## src/rtl/dma_stream_scheduler.sv

```systemverilog
// dma_stream_scheduler: priority arbiter that locks the AHB datapath to one stream per bounded burst.
// Optional DMA_SCHED_RR_EN: round-robin tie-break within a priority level (default: lowest index wins).
module dma_stream_scheduler #(
    parameter int NUMB_CH     = 4,
    parameter int SIZE_EXP    = 5,
    parameter int BURST_BEATS = 4,
    localparam int SEL_W      = (NUMB_CH > 1) ? $clog2(NUMB_CH) : 1,
    localparam int LB_W       = SIZE_EXP + 1
) (
    input  logic                    i_clk,
    input  logic                    i_reset,
    input  logic [NUMB_CH-1:0]      i_en_stream,
    input  logic [2*NUMB_CH-1:0]    i_pl,
    input  logic [NUMB_CH-1:0]      i_requests,
    input  logic                    i_relevance_req,
    input  logic [LB_W*NUMB_CH-1:0] i_left_bytes,
    input  logic                    i_beat_done,
    output logic                    o_grant_valid,
    output logic                    o_grant_start,
    output logic [SEL_W-1:0]        o_stream_sel
);
    localparam int CNT_W = $clog2(BURST_BEATS) + 1;

    typedef enum logic [1:0] {IDLE, GRANT, BUSY} state_t;

    state_t             r_state, w_next;
    logic [NUMB_CH-1:0] w_elig;
    logic               w_any, w_found, w_release;
    logic [1:0]         w_max;
    logic [SEL_W-1:0]   w_win, w_start, r_sel;
    logic [CNT_W-1:0]   r_cnt, w_cnt_inc;
    logic               r_valid, r_start;
    int                 w_idx;

    always_comb begin
        for (int c = 0; c < NUMB_CH; c++)
            w_elig[c] = i_en_stream[c] && (i_left_bytes[c*LB_W +: LB_W] != '0) &&
                        (i_requests[c] || i_relevance_req);
    end

    always_comb begin
        w_any = 1'b0;
        w_max = 2'd0;
        for (int c = 0; c < NUMB_CH; c++) begin
            w_any = w_any | w_elig[c];
            if (w_elig[c] && i_pl[2*c +: 2] > w_max)
                w_max = i_pl[2*c +: 2];
        end
    end

`ifdef DMA_SCHED_RR_EN
    logic [SEL_W-1:0] r_rr [4];
    logic [1:0]       r_lvl;

    assign w_start = (r_rr[w_max] == SEL_W'(NUMB_CH - 1)) ? '0 : r_rr[w_max] + SEL_W'(1);

    // Pointer holds the last index granted at each level; reset makes index 0 searched first.
    always_ff @(posedge i_clk or posedge i_reset) begin
        if (i_reset) begin
            for (int l = 0; l < 4; l++)
                r_rr[l] <= SEL_W'(NUMB_CH - 1);
            r_lvl <= 2'd0;
        end else if (r_state == IDLE && w_any) begin
            r_lvl <= w_max;
        end else if (r_state == GRANT) begin
            r_rr[r_lvl] <= r_sel;
        end
    end
`else
    assign w_start = '0;
`endif

    always_comb begin
        w_win   = '0;
        w_found = 1'b0;
        w_idx   = 0;
        for (int k = 0; k < NUMB_CH; k++) begin
            w_idx = (int'(w_start) + k) % NUMB_CH;
            if (!w_found && w_elig[w_idx] && i_pl[2*w_idx +: 2] == w_max) begin
                w_win   = SEL_W'(w_idx);
                w_found = 1'b1;
            end
        end
    end

    assign w_cnt_inc = (r_cnt == CNT_W'(BURST_BEATS)) ? r_cnt : r_cnt + CNT_W'(1);
    assign w_release = (i_beat_done && w_cnt_inc == CNT_W'(BURST_BEATS)) ||
                       !i_en_stream[r_sel] || (i_left_bytes[r_sel*LB_W +: LB_W] == '0);

    always_ff @(posedge i_clk or posedge i_reset) begin
        if (i_reset)
            r_state <= IDLE;
        else
            r_state <= w_next;
    end

    always_comb begin
        w_next = r_state;
        case (r_state)
            IDLE:    w_next = w_any ? GRANT : IDLE;
            GRANT:   w_next = BUSY;
            BUSY:    w_next = w_release ? IDLE : BUSY;
            default: w_next = IDLE;
        endcase
    end

    // Outputs are registered from the next state so they carry no input-to-output path.
    always_ff @(posedge i_clk or posedge i_reset) begin
        if (i_reset) begin
            r_sel   <= '0;
            r_cnt   <= '0;
            r_valid <= 1'b0;
            r_start <= 1'b0;
        end else begin
            if (r_state == IDLE && w_any)
                r_sel <= w_win;
            r_cnt   <= (r_state == GRANT) ? '0 :
                       (r_state == BUSY && i_beat_done) ? w_cnt_inc : r_cnt;
            r_valid <= (w_next != IDLE);
            r_start <= (w_next == GRANT);
        end
    end

    assign o_grant_valid = r_valid;
    assign o_grant_start = r_start;
    assign o_stream_sel  = r_sel;
endmodule

```

## config.mk

```make
export PLATFORM = asap7
export DESIGN_NAME = dma_stream_scheduler
export DESIGN_NICKNAME = d
export VERILOG_FILES = /design/src/rtl/dma_stream_scheduler.sv
export SDC_FILE = /design/constraint.sdc
export NUM_CORES = 1
export LEC_CHECK = 0
export ABC_CLOCK_PERIOD_IN_PS = 230
export BUFFER_PORTS_ARGS = -buffer_cell BUFx4_ASAP7_75t_R
export CAP_MARGIN = 5
export CELL_PAD_IN_SITES_DETAIL_PLACEMENT = 2
export CELL_PAD_IN_SITES_GLOBAL_PLACEMENT = 2
export CORE_UTILIZATION = 26
export CORNER = BC
export CTS_CLUSTER_DIAMETER = 15
export DETAILED_ROUTE_END_ITERATION = 10
export PLACE_DENSITY_LB_ADDON = 0.1
export SLEW_MARGIN = 10
export SYNTH_ARGS = -nofsm -noshare
export SYNTH_HDL_FRONTEND = slang
export SYNTH_SLANG_ARGS = --single-unit
```

## constraint.sdc

```tcl
# times in ps, capacitances in fF
create_clock -name i_clk -period 230 [get_ports i_clk]
set_clock_uncertainty 5 [all_clocks]
set_input_delay 46 -clock i_clk [delete_from_list [all_inputs] [get_ports i_clk]]
set_output_delay 46 -clock i_clk [all_outputs]
set_load 1 [all_outputs]
```

==> flow_summary.json, run 1 <==
{
  "status": "complete, but fails checks",
  "violations": "negative setup slack",
  "startpoint_type": "primary input",
  "wl_per_cell_um": 1.93,
  "finalCritPeriodShare": 1.04,
  "place_hpwl_um": 455,
  "async_flop_share": 1.00,
  "syn_avg_cell_area_um2": 0.118,
  "clkTransAtPathRegs_ps": 11,
  "die_height_um": 9.61,
  "grt_max_degree": 10,
  "grt_usage": 0.0715,
  "ys_seq_elements": 8,
  "post-place-cells": 260,
  "final_common_cell": "BUFx4",
  "synth_top_cell_by_area": "DFFASRHQNx1",
  "synthesis.instances": 127,
  "dr.first_iter.drc_count": 20,
  "yosysSeqAreaShare": 0.202,
  "fin_crit_ps": 238,
  "grtUsagem4": 0.0228,
  "drc": 0,
  "fmax_mhz": 4200,
  "critical_path_arrival_ps": 247,
  "setup_viol": 2,
  "syn_to_final_growth_pct": 63.2,
  "tightest_slew_ps": 51.0,
  "m2_length_um": 196,
  "ys_warn_count": 1,
  "routed-wl-m3_um": 247,
  "whs_ps": 29.5,
  "syn_area_um2": 15.0,
  "fp-row-count": 27,
  "tritoncts": "done",
  "crit_path_end_kind": "flop",
  "grt-busiest-layer": "M3",
  "synth_top_flop_cell": "DFFASRHQNx1",
  "hold_violations": 0,
  "gr-total-overflow": 0,
  "cts_hold_buf": 0,
  "grt_pass1_wl_um": 812,
  "cts_made_buffers": 3,
  "m2_usage": 0.147,
  "ir_drop_v": 0.00263,
  "cts_sinks": 8,
  "start_util": 0.273,
  "p_clk_frac": 0.090,
  "grtUsagem3": 0.153,
  "coreArea_um2": 55.1,
  "viasPerCell": 6.12,
  "diodes": 0,
  "vias": 1609,
  "synth_top_area_frac": 0.202,
  "crit_fanout": 5,
  "cts.path.max_buffers": 2,
  "drv_cap": 0,
  "layout_common_cells": "BUFx4 (38), BUFx3 (26), INVx1 (15)",
  "synthTopCellsByArea": "DFFASRHQNx1 (20%), OA211x2 (11%), OAI21x1 (6.2%), AND3x1 (5.2%), AO21x1 (5.2%)",
  "finish.net_count": 255,
  "power_density_nw_per_um2": 15500,
  "critPathKind": "primary input to flop",
  "rsz0062_at_grt": "true",
  "die_x_um": 9.61,
  "m4_length_um": 38,
  "root_buffer": "BUFx2",
  "fp.dieArea_um2": 92.3,
  "port_buffers": 47,
  "min_path_type": "primary input to asynchronous set/reset pin",
  "drive_gt1_frac": 0.608,
  "ant_nets": 0,
  "cts-htree-levels": 1,
  "p_sw_uw": 142,
  "cp_data_required_time_ps": 238,
  "leakage_nw": 15.9,
  "slew_viol_final": 0,
  "finalWirelength_um": 508,
  "firstDrtPassIters": 2,
  "fin_util": 0.446,
  "yosys.cell_types.count": 29,
  "n_fill_cell": 397,
  "pin_count": 48,
  "power_frac_comb": 0.637,
  "power_frac_seq": 0.273,
  "fin_ws_ps": -8.35,
  "tns_ps": -15.8,
  "clkLatencyLatePin_ps": 27,
  "place.gp.congestion": 0.577,
  "slew_headroom": 0.841,
  "swShare": 0.373,
  "instances_no_fill": 263,
  "grt_pass1_vias": 1744,
  "intPower_uw": 239,
  "dp_slack_ps": -42.5
}
## metrics by stage
| stage | power, mW | instance area, µm² |
|---|---|---|
| final | 0.382 | 24.6 |
| after global routing | 0.397 | 24.6 |
| after CTS | 0.383 | 24.6 |
| after detailed placement | 0.348 | 24.1 |
| after global placement | 0.342 | 24.1 |
| after floorplan | 0.255 | 15.5 |
## synth_stat cells, types with 2 or more instances
master and count:
NAND3x1 3, OR3x1 2, AOI21x1 2, AO21x1 9, OA21x2 6, AND3x1 9
OA211x2 14, OR4x2 3, OR2x4 4, AO32x1 5, DFFASRHQNx1 8, OAI21x1 8
XNOR2x2 2, AO31x2 2, INVx1 15, AOI22x1 2, OR4x1 3, AND2x2 6
OR2x2 8, BUFx2 2, NAND2x1 6
## layout make-up
type / count / area [µm²] / share of cell area
inverters: 15 / 0.656 / 0.0267
tie cells: 8 / 0.350 / 0.0143
repair buffers: 74 / 7.41 / 0.302
well taps: 54 / 1.57 / 0.0641
clock buffers: 3 / 0.219 / 0.00891
multi-input cells: 101 / 11.3 / 0.461
flip-flops and latches: 8 / 3.03 / 0.124
## sequential cells by signal (all words and copies together) (netlist names)
| register | cells |
|---|---|
| r_state | 1 |
| o_grant_valid | 1 |
| o_stream_sel | 2 |
| o_grant_start | 1 |
| r_cnt | 3 |
## per-layer routing
layer	part of all wire	up-vias
M1	-	636
M2	0.39	873
M3	0.49	79
M4	0.075	21
M5	0.047	0
M6	0	0
M7	0	-
## critical path: stages
cell,delay [ps]
BUFx4f,10
OR4x2,36
OA211x2,26
AO222x2,38
OR2x2,22
NAND3x2,16
AO21x1,17
AO32x1,19
AO22x2,16
## worst paths after layout
kind                            slack [ps]               to             from  depth (start not counted)
worst max-delay path                    -8  o_stream_sel[0]  i_left_bytes[5]                          9
worst min-delay path                    30  o_stream_sel[0]          i_reset                          2
worst max register to register          52    o_grant_valid  o_stream_sel[1]                          6
worst min register to register          51  o_stream_sel[0]  o_stream_sel[0]                          2
max in group asynchronous              181       r_state[1]          i_reset                          2
min in group i_clk                      44         r_cnt[0]      i_beat_done                          3
## cell families after synthesis
family,synth area share
compound gates,0.408
xor+xnor,0.0213
buf+inv,0.0533
flops,0.202
other cells,0.00291
simple gates,0.313
## repair_timing
| action | CTS | global route |
|---|---|---|
| pin swaps | 12 | 3 |
| resized for setup | 12 | 0 |
| endpoints found under the setup margin | 2 | 2 |
| setup buffers | 0 | 0 |
## power by group through the flow
stage	Sequential (mW)	Clock [mW]	Combinational, mW
after floorplan	0.0949	0	0.160
after global routing	0.107	0.0365	0.254
after global placement	0.104	0	0.237
after CTS	0.104	0.0345	0.244
after detailed placement	0.106	0	0.242
final	0.104	0.0343	0.243
Power figures use the tool's default switching activity.
==> run 2, diff against run 1 <==
--- a/config.mk
+++ b/config.mk
@@ -5,15 +5,17 @@
 export SDC_FILE = /design/constraint.sdc
 export NUM_CORES = 1
 export LEC_CHECK = 0
+export ABC_AREA = 1
 export ABC_CLOCK_PERIOD_IN_PS = 230
 export BUFFER_PORTS_ARGS = -buffer_cell BUFx4_ASAP7_75t_R
 export CAP_MARGIN = 5
 export CELL_PAD_IN_SITES_DETAIL_PLACEMENT = 2
 export CELL_PAD_IN_SITES_GLOBAL_PLACEMENT = 2
-export CORE_UTILIZATION = 26
+export CORE_UTILIZATION = 27
 export CORNER = BC
 export CTS_CLUSTER_DIAMETER = 15
 export DETAILED_ROUTE_END_ITERATION = 10
+export GPL_ROUTABILITY_DRIVEN = 0
 export PLACE_DENSITY_LB_ADDON = 0.1
 export SLEW_MARGIN = 10
 export SYNTH_ARGS = -nofsm -noshare
==> run 2 against run 1 <==
  * The run still ends with negative setup slack unresolved
  * Total power grew 10%
  * Non-clock buffer count grew 18
  * Critical endpoint unchanged
  * Synthesized cell count grew 28%
  * Global-route usage shrank 0.35 points
  * Highest routed layer unchanged
  * Largest cell class unchanged
==> flow_summary.json, run 2 <==
{
  "drv_cap": 0,
  "synth-simple-area-share": 0.400,
  "largest_register_ffs": 3,
  "cts_sinks": 8,
  "fp-row-count": 29,
  "firstDrtPassIters": 2,
  "gr-total-overflow": 0,
  "routed-wl-m3_um": 271,
  "fmax_mhz": 3830,
  "fin_ws_ps": -31.3,
  "die_x_um": 10.2,
  "start_util": 0.284,
  "fp.dieArea_um2": 103,
  "cpLargestDelayFamily": "simple AND/OR/NAND/NOR gates",
  "final_common_cell": "BUFx3",
  "status": "complete, but fails checks",
  "clkLatencyLatePin_ps": 28,
  "synth_common_cells": "INVx1 (27), OAI21x1 (22), NOR2x1 (21), AOI21x1 (19), NAND2x1 (16)",
  "hold_violations": 0,
  "yosys.cell_types.count": 28,
  "violations": "negative setup slack",
  "synth_compound_area_frac": 0.329,
  "diodes": 0,
  "ys_warn_count": 1,
  "ant_nets": 0,
  "finalInstanceArea_um2": 29.9,
  "synth_xor_area_frac": 0.00889,
  "grt_usage": 0.0679,
  "synth_top_cell_by_area": "DFFASRHQNx1",
  "ff2ff_path_depth": 6,
  "setup_viol": 2,
  "synth_top_area_frac": 0.168,
  "cp_num_buf_inv": 3,
  "r2r-end": "o_grant_valid",
  "cts_made_buffers": 3,
  "coreArea_um2": 63.4,
  "grt_pass1_vias": 1867,
  "m2_length_um": 194,
  "synth_top_flop_cell": "DFFASRHQNx1",
  "syn_to_final_growth_pct": 65.6,
  "async_flop_share": 1.00,
  "critPathKind": "primary input to flop",
  "cts-htree-levels": 1,
  "regMostFlops": "r_cnt",
  "ir_drop_v": 0.00239,
  "synth_adder_area_share": 0,
  "crit_path_end_kind": "flop",
  "dr.first_iter.drc_count": 10,
  "die_height_um": 10.2,
  "tritoncts": "done",
  "m4_length_um": 47,
  "slew_viol_final": 0,
  "finalCritPeriodShare": 1.14,
  "critical_path_arrival_ps": 269,
  "rsz0062_at_grt": "true",
  "synthesis.instances": 162,
  "layout_common_cells": "BUFx3 (42), BUFx4 (29), INVx1 (26)",
  "startpoint_type": "primary input",
  "slowest_delay_ps": 22,
  "port_buffers": 47,
  "rrSetupSlack_ps": 52,
  "finalWirelength_um": 526,
  "root_buffer": "BUFx2",
  "yosysSeqAreaShare": 0.168,
  "cts.path.max_buffers": 2,
  "vias": 1699,
  "crit_slowest_cell": "AND2x2",
  "n_fill_cell": 442,
  "drc": 0,
  "grt_max_degree": 9,
  "dpl-instance-area_um2": 27.7,
  "finish.net_count": 307,
  "wl_per_cell_um": 1.65,
  "min_path_type": "primary input to asynchronous set/reset pin",
  "leakage_nw": 17.5,
  "yosysMostFrequentCell": "INVx1",
  "syn_area_um2": 18.0,
  "viasPerCell": 5.33,
  "power_density_nw_per_um2": 14100,
  "ys_seq_elements": 8,
  "synthTopCellsByArea": "DFFASRHQNx1 (17%), OAI21x1 (14%), AOI21x1 (12%), NOR2x1 (10%), NAND2x1 (7.8%)",
  "grt_pass1_wl_um": 872,
  "power_uw": 421,
  "synth_comb_area_leader": "simple AND/OR/NAND/NOR gates",
  "crit_fanout": 4,
  "cp_data_required_time_ps": 238,
  "pin_count": 48,
  "drive_gt1_frac": 0.494,
  "place_hpwl_um": 476,
  "clkTransAtPathRegs_ps": 11,
  "path_cells": "BUFx4f -> NOR2x2 -> NAND2x1 -> OAI21x1 -> NOR2x1 -> AND2x2 -> BUFx3 -> NOR2x2 -> NOR2x2 -> NOR2x1 -> AOI21x1 -> BUFx3 -> OAI21x1 -> AOI21x1 -> NOR2x1 -> AOI21x1 -> OAI21x1 -> NAND2x2",
  "r2r_start": "r_cnt[0]",
  "fin_crit_ps": 261,
  "syn_avg_cell_area_um2": 0.111,
  "tightest_slew_ps": 49.5,
  "slew_headroom": 0.845
}
==> run 2: cell type report <==
type / instances / area, µm² / share of cell area
timing repair buffer: 92 / 9.46 / 0.317
multi-input combinational: 121 / 13.8 / 0.461
sequential: 8 / 3.03 / 0.102
inverter: 29 / 1.33 / 0.0444
clock buffer: 3 / 0.219 / 0.00732
tap: 58 / 1.69 / 0.0566
tie: 8 / 0.350 / 0.0117
==> run 2: worst max-delay path by stage <==
stage,start,endpoint,slack (ps),cells past startpoint
after floorplan,i_left_bytes[8],o_stream_sel[1],-46,16
after global placement,i_left_bytes[9],o_stream_sel[0],-70,17
after detailed placement,i_left_bytes[9],o_stream_sel[0],-74,17
after CTS,i_left_bytes[7],o_stream_sel[0],-31,15
after global routing,i_left_bytes[6],o_stream_sel[0],-40,18
final,i_left_bytes[15],o_stream_sel[0],-31,18
==> run 2: timing repair <==
item / CTS / global route
pin swaps: 39 / 16
setup buffers: 8 / 3
hold buffers: 0 / 0
hold endpoints to repair: 0 / 0
setup endpoints to repair: 2 / 2
resized for setup: 29 / 4
==> run 2: through the flow <==
step	instances	hold slack [ps]	setup TNS, ps	setup slack [ps]	utilization
2_1_floorplan	169	38.3	-92.6	-46.5	-
3_3_place_gp	305	41.6	-144	-69.8	0.437
3_5_place_dp	305	42.0	-154	-73.7	0.437
4_1_cts	316	28.5	-55.8	-31.0	0.463
5_1_grt	319	27.4	-76.3	-40.1	0.471
6_report	319	28.2	-59.0	-31.3	0.471
==> run 2: routing by layer <==
layer  share of wire  track usage
M2              0.37        0.131
M3              0.52        0.148
M4             0.089       0.0359
M5             0.025       0.0139
M6                 0            0
M7                 0            0
==> run 2: report_power, final <==
group	internal [mW]	switching [mW]	total, mW
sequential	0.0787	0.0191	0.0978
clock	0.0174	0.0171	0.0346
combinational	0.145	0.143	0.289
==> run 2: cell families (layout without fill, tap and decap cells) <==
family | Yosys count | count (layout)
AOI/OAI and AO/OA | 52 | 52
xor gates and xnor gates | 1 | 1
buffers and inverters | 32 | 124
DFF | 8 | 8
other | 1 | 8
and+or+nand+nor | 68 | 68
==> run 3, diff against run 2 <==
--- a/config.mk
+++ b/config.mk
@@ -17,6 +17,7 @@
 export DETAILED_ROUTE_END_ITERATION = 10
 export GPL_ROUTABILITY_DRIVEN = 0
 export PLACE_DENSITY_LB_ADDON = 0.1
+export SETUP_SLACK_MARGIN = 2.0
 export SLEW_MARGIN = 10
 export SYNTH_ARGS = -nofsm -noshare
 export SYNTH_HDL_FRONTEND = slang
==> run 3 against run 2 <==
  * The flow still finishes with violations (negative setup slack)
  * Total power is essentially flat
  * Flip-flop and latch count did not move
  * Clock power hardly changed
  * Maximum frequency up 0.95%
  * Combinational power about the same
  * Sequential power increased by 0.7%
  * Final cell count shrank 0.31%
  * Core utilization hardly changed
  * Critical endpoint unchanged
==> flow_summary.json, run 3 (synthesis gave the netlist of run 2 again) <==
{
  "status": "complete, but fails checks",
  "violations": "negative setup slack",
  "fp-row-count": 29,
  "viasPerCell": 5.25,
  "finalCritPeriodShare": 1.13,
  "slew_viol_final": 0,
  "fp.dieArea_um2": 103,
  "critPathKind": "primary input to flop",
  "swShare": 0.428,
  "crit_fanout": 4,
  "cts.path.max_buffers": 2,
  "wl_per_cell_um": 1.64,
  "dp_slack_ps": -72.1,
  "coreArea_um2": 63.4,
  "fin_crit_ps": 259,
  "grt_pass1_vias": 1869,
  "drv_cap": 0,
  "finalWirelength_um": 520,
  "p_clk_frac": 0.083,
  "grt_pass1_wl_um": 873,
  "start_util": 0.284,
  "crit_path_end_kind": "flop",
  "power_density_nw_per_um2": 14100,
  "power_frac_seq": 0.234,
  "die_x_um": 10.2,
  "slew_headroom": 0.839,
  "cp_data_required_time_ps": 238,
  "tightest_slew_ps": 51.4,
  "clkTransAtPathRegs_ps": 11,
  "place_hpwl_um": 473,
  "cts_sinks": 8,
  "cts_made_buffers": 3,
  "firstDrtPassIters": 2,
  "startpoint_type": "primary input",
  "largest_register_ffs": 3,
  "fin_ws_ps": -28.8,
  "gr-total-overflow": 0,
  "layout_common_cells": "BUFx3 (41), BUFx4 (29), INVx1 (25)",
  "grt_max_degree": 9,
  "diodes": 0,
  "drc": 0,
  "cts-htree-levels": 1,
  "n_fill_cell": 470,
  "min_path_type": "primary input to asynchronous set/reset pin",
  "p_sw_uw": 180,
  "setup_viol": 2,
  "hold_violations": 0,
  "dr.first_iter.drc_count": 27,
  "ir_drop_v": 0.00269,
  "pin_count": 48,
  "rsz0062_at_grt": "true",
  "m4_length_um": 42,
  "finish.net_count": 306,
  "final_common_cell": "BUFx3",
  "fmax_mhz": 3860,
  "routed-wl-m3_um": 274,
  "power_frac_comb": 0.683,
  "drive_gt1_frac": 0.504,
  "syn_to_final_growth_pct": 65.6,
  "intPower_uw": 240,
  "critical_path_arrival_ps": 267,
  "cts_hold_buf": 0,
  "clkLatencyLatePin_ps": 27,
  "regMostFlops": "r_cnt",
  "root_buffer": "BUFx2",
  "grt_usage": 0.0672,
  "port_buffers": 47,
  "vias": 1670,
  "m2_length_um": 193,
  "tns_ps": -54.8,
  "die_height_um": 10.2,
  "tritoncts": "done",
  "leakage_nw": 17.7,
  "ant_nets": 0
}
run 3: cell types whose count changed in the layout (fill, tap and decap cells not counted), sizes merged:
cell  before  now
BUF       95   94
run 3: final cells by class:
class	instances	area, µm²	area share
tap	58	1.69	0.0566
inverter	29	1.37	0.0459
timing repair buffer	91	9.26	0.310
tie	8	0.350	0.0117
clock buffer	3	0.219	0.00732
sequential	8	3.03	0.102
multi-input combinational	121	14.0	0.467
run 3: repair_timing:
| item | in CTS | in global routing |
|---|---|---|
| endpoints found under the setup margin | 2 | 2 |
| resized for setup | 32 | 7 |
| pin swaps | 38 | 26 |
| setup buffers | 5 | 5 |
run 3: worst max-delay path, cell delays in order:
cell	delay (ps)
BUFx6f	9
OR2x2	16
OAI21x1	20
NOR2x2	16
BUFx6f	16
NAND2x2	8
AOI21x1	8
NOR2x1	9
OAI21x1	9
OAI21x1	19
NAND3x1	20
BUFx3	20
AOI21x1	9
OAI21x1	9
NOR2x1	9
OAI21x1	11
NAND2x2	9
run 3: per-stage QoR:
| stage | hold WS (ps) | total power, mW | instance area (µm²) | utilization | cells |
|---|---|---|---|---|---|
| after floorplan | 38.3 | 0.283 | 18.5 | - | 169 |
| after global placement | 41.0 | 0.366 | 27.7 | 0.436 | 305 |
| after detailed placement | 42.9 | 0.373 | 27.7 | 0.436 | 305 |
| after CTS | 29.0 | 0.417 | 29.2 | 0.461 | 313 |
| after global routing | 29.2 | 0.442 | 29.9 | 0.471 | 318 |
| final | 29.0 | 0.421 | 29.9 | 0.471 | 318 |
run 3: power groups by stage:
stage	Clock, mW	Combinational, mW	Sequential [mW]
2_1_floorplan	0	0.187	0.0964
3_3_place_gp	0	0.268	0.0982
3_5_place_dp	0	0.274	0.0994
4_1_cts	0.0354	0.283	0.0986
5_1_grt	0.0372	0.304	0.100
6_report	0.0347	0.288	0.0985
run 3: path summary, 6_finish.rpt:
check                                 from               to  slack (ps)  depth (start not counted)
setup / recovery           i_left_bytes[8]  o_stream_sel[0]         -29                         17
hold / removal                     i_reset       r_state[1]          29                          2
setup reg to reg                  r_cnt[0]    o_grant_valid          50                          6
hold reg to reg                   r_cnt[0]         r_cnt[0]          44                          1
max in group asynchronous          i_reset  o_stream_sel[1]         182                          2
min in group i_clk                r_cnt[0]         r_cnt[0]          44                          1
run 3: per-layer routing:
metal / part of all wire / track usage
M4: 0.081 / 0.0318
M2: 0.37 / 0.134
M3: 0.53 / 0.150
M7: 0 / 0
M6: 0 / 0
M5: 0.017 / 0.00672
